[src/rtl/reset_sequencer.sv]
// Lock-qualified clock enable and staggered multi-channel reset release with button restart.
// Optional button debounce is built when RESET_SEQUENCER_DEBOUNCE_EN is defined.
module reset_sequencer #(
  parameter int N_CH            = 3,
  parameter int LOCK_CYCLES     = 8,
  parameter int STEP_CYCLES     = 16,
  parameter int DEBOUNCE_CYCLES = 16
) (
  input  logic            clk,
  input  logic            rst,
  input  logic            locked,
  input  logic            btn,
  output logic            clk_en,
  output logic [N_CH-1:0] rst_out,
  output logic            ready,
  output logic            lock_err
);

  localparam int MAX_CYCLES = (LOCK_CYCLES > STEP_CYCLES) ? LOCK_CYCLES : STEP_CYCLES;
  localparam int CW         = $clog2(MAX_CYCLES + 1);
  localparam int CHW        = (N_CH > 1) ? $clog2(N_CH) : 1;

  localparam logic [CW-1:0]  LOCK_LAST = CW'(LOCK_CYCLES - 1);
  localparam logic [CW-1:0]  STEP_LAST = CW'(STEP_CYCLES - 1);
  localparam logic [CHW-1:0] LAST_CH   = CHW'(N_CH - 1);

  localparam logic [2:0] WAIT_LOCK = 3'd0;
  localparam logic [2:0] STABILIZE = 3'd1;
  localparam logic [2:0] CLK_ON    = 3'd2;
  localparam logic [2:0] RELEASE   = 3'd3;
  localparam logic [2:0] RUN       = 3'd4;
  localparam logic [2:0] HOLD      = 3'd5;

  logic locked_meta_reg, locked_s_reg;
  logic btn_meta_reg, btn_s_reg;
  logic btn_req;

  always_ff @(posedge clk or posedge rst) begin
    if (rst) begin
      locked_meta_reg <= 1'b0;
      locked_s_reg    <= 1'b0;
      btn_meta_reg    <= 1'b0;
      btn_s_reg       <= 1'b0;
    end else begin
      locked_meta_reg <= locked;
      locked_s_reg    <= locked_meta_reg;
      btn_meta_reg    <= btn;
      btn_s_reg       <= btn_meta_reg;
    end
  end

`ifdef RESET_SEQUENCER_DEBOUNCE_EN
  localparam int DW = $clog2(DEBOUNCE_CYCLES + 1);
  localparam logic [DW-1:0] DB_LAST = DW'(DEBOUNCE_CYCLES - 1);

  logic [DW-1:0] db_cnt_reg;
  logic          btn_req_reg;

  // The request flips only after a full run of samples at the opposite level.
  always_ff @(posedge clk or posedge rst) begin
    if (rst) begin
      db_cnt_reg  <= '0;
      btn_req_reg <= 1'b0;
    end else if (btn_s_reg != btn_req_reg) begin
      if (db_cnt_reg == DB_LAST) begin
        db_cnt_reg  <= '0;
        btn_req_reg <= btn_s_reg;
      end else begin
        db_cnt_reg <= db_cnt_reg + DW'(1);
      end
    end else begin
      db_cnt_reg <= '0;
    end
  end

  assign btn_req = btn_req_reg;
`else
  assign btn_req = btn_s_reg;
`endif

  logic [2:0]     state_reg, state_next;
  logic [CW-1:0]  cnt_reg, cnt_next;
  logic [CHW-1:0] ch_idx_reg, ch_idx_next;
  logic           clk_en_reg, clk_en_next;
  logic           ready_reg, ready_next;
  logic           lock_err_reg, lock_err_next;
  logic           set_all;
  logic           clr_en;
  logic [CHW-1:0] clr_idx;
  logic           lock_lost;

  assign lock_lost = !locked_s_reg &&
                     (state_reg == CLK_ON || state_reg == RELEASE ||
                      state_reg == RUN    || state_reg == HOLD);

  always_comb begin
    state_next    = state_reg;
    cnt_next      = cnt_reg;
    ch_idx_next   = ch_idx_reg;
    clk_en_next   = clk_en_reg;
    ready_next    = ready_reg;
    lock_err_next = lock_err_reg;
    set_all       = 1'b0;
    clr_en        = 1'b0;
    clr_idx       = ch_idx_reg;

    case (state_reg)
      WAIT_LOCK: begin
        clk_en_next = 1'b0;
        ready_next  = 1'b0;
        set_all     = 1'b1;
        if (locked_s_reg) begin
          state_next = STABILIZE;
          cnt_next   = '0;
        end
      end
      STABILIZE: begin
        if (!locked_s_reg) begin
          state_next = WAIT_LOCK;
          cnt_next   = '0;
        end else if (cnt_reg == LOCK_LAST) begin
          state_next  = CLK_ON;
          cnt_next    = '0;
          clk_en_next = 1'b1;
        end else begin
          cnt_next = cnt_reg + CW'(1);
        end
      end
      CLK_ON: begin
        if (cnt_reg == STEP_LAST) begin
          clr_en   = 1'b1;
          clr_idx  = '0;
          cnt_next = '0;
          if (N_CH == 1) begin
            state_next = RUN;
            ready_next = 1'b1;
          end else begin
            state_next  = RELEASE;
            ch_idx_next = CHW'(1);
          end
        end else begin
          cnt_next = cnt_reg + CW'(1);
        end
      end
      RELEASE: begin
        if (cnt_reg == STEP_LAST) begin
          clr_en   = 1'b1;
          clr_idx  = ch_idx_reg;
          cnt_next = '0;
          if (ch_idx_reg == LAST_CH) begin
            state_next = RUN;
            ready_next = 1'b1;
          end else begin
            ch_idx_next = ch_idx_reg + CHW'(1);
          end
        end else begin
          cnt_next = cnt_reg + CW'(1);
        end
      end
      RUN: begin
        if (btn_req) begin
          state_next = HOLD;
          cnt_next   = '0;
          ready_next = 1'b0;
          set_all    = 1'b1;
        end
      end
      HOLD: begin
        if (!btn_req) begin
          state_next = CLK_ON;
          cnt_next   = '0;
        end
      end
      default: begin
        state_next = WAIT_LOCK;
        cnt_next   = '0;
      end
    endcase

    // Losing lock once the clock is enabled overrides everything, including a button request.
    if (lock_lost) begin
      state_next    = WAIT_LOCK;
      cnt_next      = '0;
      ch_idx_next   = '0;
      clk_en_next   = 1'b0;
      ready_next    = 1'b0;
      lock_err_next = 1'b1;
      set_all       = 1'b1;
      clr_en        = 1'b0;
    end
  end

  always_ff @(posedge clk or posedge rst) begin
    if (rst) begin
      state_reg    <= WAIT_LOCK;
      cnt_reg      <= '0;
      ch_idx_reg   <= '0;
      clk_en_reg   <= 1'b0;
      ready_reg    <= 1'b0;
      lock_err_reg <= 1'b0;
    end else begin
      state_reg    <= state_next;
      cnt_reg      <= cnt_next;
      ch_idx_reg   <= ch_idx_next;
      clk_en_reg   <= clk_en_next;
      ready_reg    <= ready_next;
      lock_err_reg <= lock_err_next;
    end
  end

  genvar gi;
  generate
    for (gi = 0; gi < N_CH; gi++) begin : g_ch
      logic rst_bit_reg;

      always_ff @(posedge clk or posedge rst) begin
        if (rst) begin
          rst_bit_reg <= 1'b1;
        end else if (set_all) begin
          rst_bit_reg <= 1'b1;
        end else if (clr_en && (clr_idx == CHW'(gi))) begin
          rst_bit_reg <= 1'b0;
        end
      end

      assign rst_out[gi] = rst_bit_reg;
    end
  endgenerate

  assign clk_en   = clk_en_reg;
  assign ready    = ready_reg;
  assign lock_err = lock_err_reg;

endmodule
[config.mk]
export PLATFORM = asap7
export DESIGN_NAME = reset_sequencer
export DESIGN_NICKNAME = d
export VERILOG_FILES = /design/src/rtl/reset_sequencer.sv
export SDC_FILE = /design/constraint.sdc
export NUM_CORES = 1
export LEC_CHECK = 0
export CAP_MARGIN = 20
export CORE_ASPECT_RATIO = 0.7
export CORE_MARGIN = 1.5
export CORE_UTILIZATION = 27
export CORNER = TC
export DETAILED_ROUTE_END_ITERATION = 10
export DONT_BUFFER_PORTS = 1
export PLACE_DENSITY_LB_ADDON = 0.05
export SETUP_SLACK_MARGIN = 40.0
export SYNTH_ARGS = -nofsm -noshare
export SYNTH_HDL_FRONTEND = slang
export SYNTH_SLANG_ARGS = --single-unit
[constraint.sdc]
# times in ps, capacitances in fF
create_clock -name clk -period 350 [get_ports clk]
set_input_delay 17.5 -clock clk [delete_from_list [all_inputs] [get_ports clk]]
set_output_delay 17.5 -clock clk [all_outputs]
set_load 1 [all_outputs]
==> reports/metrics.yaml, run 1 <==
drt:
  num_vias: 1076
  drc_errors: 0
  ant_nets: 0
  drt_iter0_drc: 36
  wl_per_cell_um: 1.58
  viasPerCell: 5.69
  drt_pass1_iterations: 3
  routed_wl_um: 298
sta:
  hold_viol_final: 0
  layout_setup_ws_ps: 62.5
  fmax_mhz: 3480
  fin_crit_ps: 288
  rsz0062_at_grt: "false"
  slew_headroom: 0.428
  tightest_slew_ps: 183
  tns_ps: 0
  finalCritPeriodShare: 0.821
  drv_slew: 0
  setup_violations: 0
  clock_skew_ps: 5.04
yosys:
  synth_area_sq_um: 16.4
  yosys-top-cells-area: "DFFASRHQNx1, AO21x1, AND3x1, INVx1, NAND2x1"
  ys_top_cells_by_count: "DFFASRHQNx1, INVx1, AO21x1"
  post-synth-top-count-cell: "DFFASRHQNx1"
  ys_seq_area_frac: 0.463
  yosysTopAreaCell: "DFFASRHQNx1"
  synth-main-ff-cell: "DFFASRHQNx1"
  postSynthAreaPerCell_sq_um: 0.138
  synth_top_area_share: 0.463
  synth-seq-cells: 20
  async_flop_share: 1.00
  yosys_warnings: 1
  syn-instance-count: 119
  ys_types: 29
worst_setup_path:
  slowest_delay_ps: 96
  crit_chain: "INVx3, OR4x2, OAI22x1, AO21x1, AO21x1"
  crit_path_end_kind: "flip-flop"
  path_class: "reg -> reg"
  required_ps: 379
  crit_buf_inv: 1
  cpMaxStageDelayCell: "DFFASRHQNx1"
  cp-start-kind: "flip-flop"
  crit_top_cell: "AO21x1"
  cp_top_family: "flip-flops"
  crit_fanout: 9
  arrival_ps: 317
cells_and_area:
  syn_to_final_growth_pct: 14.5
  drive_gt1_frac: 0.231
  largest_reg_flops: 5
  diodes: 0
  final_nets: 149
floorplanning:
  core_sq_um: 57.7
  die_w_um: 12.3
  fp.dieH_um: 9.52
  num_rows: 23
  dieArea_sq_um: 117
  start_util: 0.284
  num_io_pins: 10
clock_tree:
  cts_tree: "built"
  ctsResizeCount: 0
  cts_buffers: 3
  clockRootBuffer: "BUFx2"
  clock_sinks: 20
  insertion_delay_ps: 47
  htreeDepth: 1
  path_clk_slew_ps: 36
  cts_buffer_depth: 2
global_routing:
  grt_max_degree: 21
  track_usage: 0.0339
  overflow: 0
  grt_pass1_vias: 990
  grt_pass1_wl_um: 496
placement:
  pre_cts_slack_ps: 64.4
  post-dp-hpwl_um: 223
  port_buffers: 0
  gp_congestion: 0.509
power_and_ir_drop:
  ir_drop_v: 0.00324
  total_power_mw: 0.231
  power.density_nw_per_um2: 12300
  total_leakage_power_nw: 11.9
run_status:
  status: "complete, no violations"
worst_hold_path:
  hp-class: "in -> async"
flow_run:
  cap_viol_max_count: 0
[cell families after synthesis]
| kind of cell | after synthesis | share of synthesized area |
|---|---|---|
| AOI/OAI and AO/OA | 28 | 0.175 |
| adders and majority gates | 1 | 0.00801 |
| other | 1 | 0.00267 |
| and+or+nand+nor | 39 | 0.230 |
| xor gates and xnor gates | 2 | 0.0196 |
| buffers and inverters | 28 | 0.101 |
| DFF | 20 | 0.463 |
[path summary, 6_finish.rpt]
path / from / to / slack [ps] / cells past startpoint
worst max-delay path: state_reg[2]$_DFFE_PP0P_ / cnt_reg[3]$_DFFE_PP0P_ / 62 / 5
worst min-delay path: rst / ch_idx_reg[0]$_DFFE_PP0P_ / 11 / 2
worst max register to register: state_reg[2]$_DFFE_PP0P_ / cnt_reg[3]$_DFFE_PP0P_ / 62 / 5
worst min register to register: btn_meta_reg$_DFF_PP0_ / btn_req$_DFF_PP0_ / 45 / 1
max in group asynchronous: rst / g_ch[1].rst_bit_reg$_DFFE_PP1P_ / 264 / 2
min in group clk: btn / btn_meta_reg$_DFF_PP0_ / 17 / 4
[per-layer routing]
metal / wire length, um / part of all wire / GRT usage
M5: 4 / 0.013 / 0.00616
M7: 0 / 0 / 0
M6: 0 / 0 / 0
M4: 19 / 0.064 / 0.0164
M3: 129 / 0.43 / 0.0602
M2: 145 / 0.49 / 0.0825
[power by group]
part / total, mW / leakage (nW) / switching, mW / internal [mW]
Sequential: 0.0901 / 3.38 / 0.0198 / 0.0704
Combinational: 0.111 / 8.28 / 0.0580 / 0.0530
Clock: 0.0294 / 0.205 / 0.0204 / 0.00899
[cell usage in the layout, fill, tap and decap left out, types with 3 or more instances in the layout]
cell / count
AND2x2: 3
OA21x2: 6
OR4x1: 3
OR3x1: 3
NOR2x1: 4
AO21x1: 11
TIEHIx1: 20
NAND2x1: 7
OAI21x1: 5
INVx1: 19
AND3x1: 10
DFFASRHQNx1: 20
BUFx2: 12
[metrics by stage]
step | instances | instance area (sq um) | hold slack (ps) | utilization
floorplan | 138 | 17.2 | 7.12 | -
global placement | 177 | 17.9 | 7.19 | 0.310
detailed placement | 177 | 17.9 | 7.18 | 0.310
CTS | 189 | 18.8 | 13.3 | 0.325
global route | 189 | 18.8 | 13.4 | 0.325
finish | 189 | 18.8 | 10.6 | 0.325
[area by class of cell]
type | instances | area (sq um)
Fill cell | 274 | 38.9
Sequential cell | 20 | 7.58
Multi-Input combinational cell | 70 | 7.10
Tap cell | 46 | 1.34
Inverter | 20 | 0.904
Tie cell | 20 | 0.875
Timing Repair Buffer | 10 | 0.744
Clock buffer | 3 | 0.219
[timing repair]
action / 4_1_cts / 5_1_grt
setup buffers: 0 / 0
endpoints found under the hold margin: 19 / 0
hold buffers: 9 / 0
endpoints found under the setup margin: 0 / 0
Power figures use the tool's default switching activity.
==> run 2, diff against run 1 <==
--- a/config.mk
+++ b/config.mk
@@ -5,6 +5,7 @@
 export SDC_FILE = /design/constraint.sdc
 export NUM_CORES = 1
 export LEC_CHECK = 0
+export ABC_AREA = 1
 export CAP_MARGIN = 20
 export CORE_ASPECT_RATIO = 0.7
 export CORE_MARGIN = 1.5
==> constraint.sdc (replaced) <==
# times in ps, capacitances in fF
create_clock -name clk -period 280 [get_ports clk]
set_input_delay 14 -clock clk [delete_from_list [all_inputs] [get_ports clk]]
set_output_delay 14 -clock clk [all_outputs]
set_load 1 [all_outputs]
==> run 2 against run 1 <==
Net effect: setup slack got worse by 32 ps; die area rose by 13%; largest power group unchanged; largest cell class is now multi-input gates; routed wire length rose by 24%; hold slack got worse by 4.8 ps; non-clock buffer count rose by 23; fmax rose by 15%.
==> reports/metrics.yaml, run 2 <==
run_status:
  status: "complete, no violations"
cells_and_area:
  layout_commonest_cell: "BUFx3"
  diodes: 0
  fill_cells: 322
  final_util: 0.360
  largest_reg_flops: 5
  syn_to_final_growth_pct: 26.8
  final_nets: 199
  final_cell_mix: "BUFx3, INVx1, DFFASRHQNx1, TIEHIx1, NOR2x1"
  drive_gt1_frac: 0.309
  instances_no_fill: 244
drt:
  num_vias: 1301
  wl_m2_um: 182
  wl_m4_um: 17
  wl_per_cell_um: 1.51
  routed_wl_um: 369
  drc_errors: 0
  viasPerCell: 5.33
  m3WireLength_um: 163
  drt_pass1_iterations: 2
  ant_nets: 0
  drt_iter0_drc: 4
power_and_ir_drop:
  power.density_nw_per_um2: 15300
  ir_drop_v: 0.00427
  total_leakage_power_nw: 18.2
  total_power_mw: 0.375
worst_setup_path:
  slowest_delay_ps: 76
  crit_chain: "BUFx3, BUFx3, NAND3x1, NOR2x1, AOI21x1, NAND3x1, NAND2x2"
  cpMaxStageDelayCell: "DFFASRHQNx1"
  cp-start-kind: "flip-flop"
  crit_fanout: 3
  required_ps: 317
  arrival_ps: 286
  path_class: "reg -> reg"
  crit_buf_inv: 2
  cp_top_family: "simple AND/OR/NAND/NOR gates"
  crit_path_end_kind: "flip-flop"
clock_tree:
  cts_tree: "built"
  cts_buffers: 3
  path_clk_slew_ps: 39
  clockRootBuffer: "BUFx2"
  htreeDepth: 1
  insertion_delay_ps: 49
  clock_sinks: 20
  cts_buffer_depth: 2
sta:
  slew_headroom: 0.401
  hold_viol_final: 0
  finalCritPeriodShare: 0.889
  hold_slack_ps: 5.83
  tns_ps: 0
  rsz0062_at_grt: "true"
  tightest_slew_ps: 192
  fin_crit_ps: 249
  setup_violations: 0
  clock_skew_ps: 4.00
  fmax_mhz: 4020
  drv_slew: 0
yosys:
  yosys-top-cells-area: "DFFASRHQNx1, NOR2x1, OAI21x1, NAND2x1, INVx1"
  syn-instance-count: 143
  synth_area_sq_um: 19.3
  synth_top_area_share: 0.392
  ys_seq_area_frac: 0.392
  synth-seq-cells: 20
  yosys_warnings: 1
  post-synth-top-count-cell: "INVx1"
  ys_top_cells_by_count: "INVx1, DFFASRHQNx1, NOR2x1"
  yosysTopAreaCell: "DFFASRHQNx1"
  postSynthAreaPerCell_sq_um: 0.135
  synth-main-ff-cell: "DFFASRHQNx1"
  async_flop_share: 1.00
  ys_types: 24
floorplanning:
  start_util: 0.284
  core_sq_um: 68.2
  fp.dieH_um: 10.1
  num_rows: 25
  num_io_pins: 10
  die_w_um: 13.1
  dieArea_sq_um: 132
worst_hold_path:
  hp-class: "in -> async"
global_routing:
  grt_pass1_wl_um: 611
  track_usage: 0.0364
  grt_max_degree: 21
  grt_pass1_vias: 1226
  overflow: 0
placement:
  dp_cells: 219
  post-dp-hpwl_um: 292
  port_buffers: 0
  gp_congestion: 0.482
flow_run:
  cap_viol_max_count: 0
run 2: cell count changes after synthesis, sizes merged, moves of 6 or more:
| cell | before | now |
|---|---|---|
| AND3 | 10 | 0 |
| INV | 20 | 27 |
| NAND2 | 7 | 19 |
| NOR2 | 5 | 22 |
| NAND3 | 0 | 6 |
| AO21 | 13 | 7 |
| OAI21 | 5 | 14 |
run 2: cells by family (layout without fill, tap and decap cells):
kind of cell,count (synthesis),after routing,share of synthesized area
flip-flops,20,20,0.392
AND/OR/NAND/NOR,51,51,0.280
buffers and inverters,32,64,0.0836
XOR/XNOR,5,5,0.0414
AO/OA/AOI/OAI,34,34,0.200
other,1,20,0.00226
run 2: per-layer routing:
layer  share of wire  vias up  track usage
M7                 0        -            0
M6                 0        0            0
M5             0.016        0      0.00603
M4             0.046        9       0.0129
M3              0.44       31       0.0630
M2              0.49      735       0.0947
M1                 -      526            -
run 2: worst paths after layout:
kind | start | end | slack [ps] | cells past startpoint
worst max-delay path | state_reg[2]$_DFFE_PP0P_ | state_reg[1]$_DFFE_PP0P_ | 31 | 7
worst min-delay path | rst | locked_meta_reg$_DFF_PP0_ | 6 | 2
worst max register to register | state_reg[2]$_DFFE_PP0P_ | state_reg[1]$_DFFE_PP0P_ | 31 | 7
worst min register to register | locked_meta_reg$_DFF_PP0_ | locked_s_reg$_DFF_PP0_ | 45 | 1
max in group asynchronous | rst | g_ch[1].rst_bit_reg$_DFFE_PP1P_ | 195 | 2
min in group clk | btn | btn_meta_reg$_DFF_PP0_ | 9 | 4
run 2: report_power, final:
| part | internal, mW | switching (mW) | total (mW) |
|---|---|---|---|
| clock | 0.0126 | 0.0293 | 0.0420 |
| sequential | 0.0800 | 0.00924 | 0.0893 |
| combinational | 0.102 | 0.141 | 0.244 |
| total | 0.195 | 0.180 | 0.375 |
run 2: area by class of cell:
class / count / area (sq um) / share of cell area
Clock buffer: 3 / 0.219 / 0.00892
Clock inverter: 1 / 0.0729 / 0.00297
Inverter: 27 / 1.28 / 0.0523
Multi-Input combinational cell: 90 / 10.2 / 0.414
Sequential cell: 20 / 7.58 / 0.309
Tap cell: 50 / 1.46 / 0.0595
Tie cell: 20 / 0.875 / 0.0357
Timing Repair Buffer: 33 / 2.87 / 0.117
run 2: through the flow:
stage	area, sq um	worst slack, ps
after floorplan	20.2	-14.6
after global placement	22.3	15.6
after detailed placement	22.3	14.4
after CTS	24.5	31.0
after global routing	24.5	22.8
final	24.5	30.9
run 2: what timing repair did:
| action | CTS | global route |
|---|---|---|
| resized for setup | 2 | 2 |
| hold buffers | 9 | 0 |
| setup endpoints to repair | 15 | 15 |
| gates cloned | 0 | 0 |
| setup buffers | 12 | 0 |
| hold endpoints to repair | 19 | 0 |
| pin swaps | 7 | 4 |
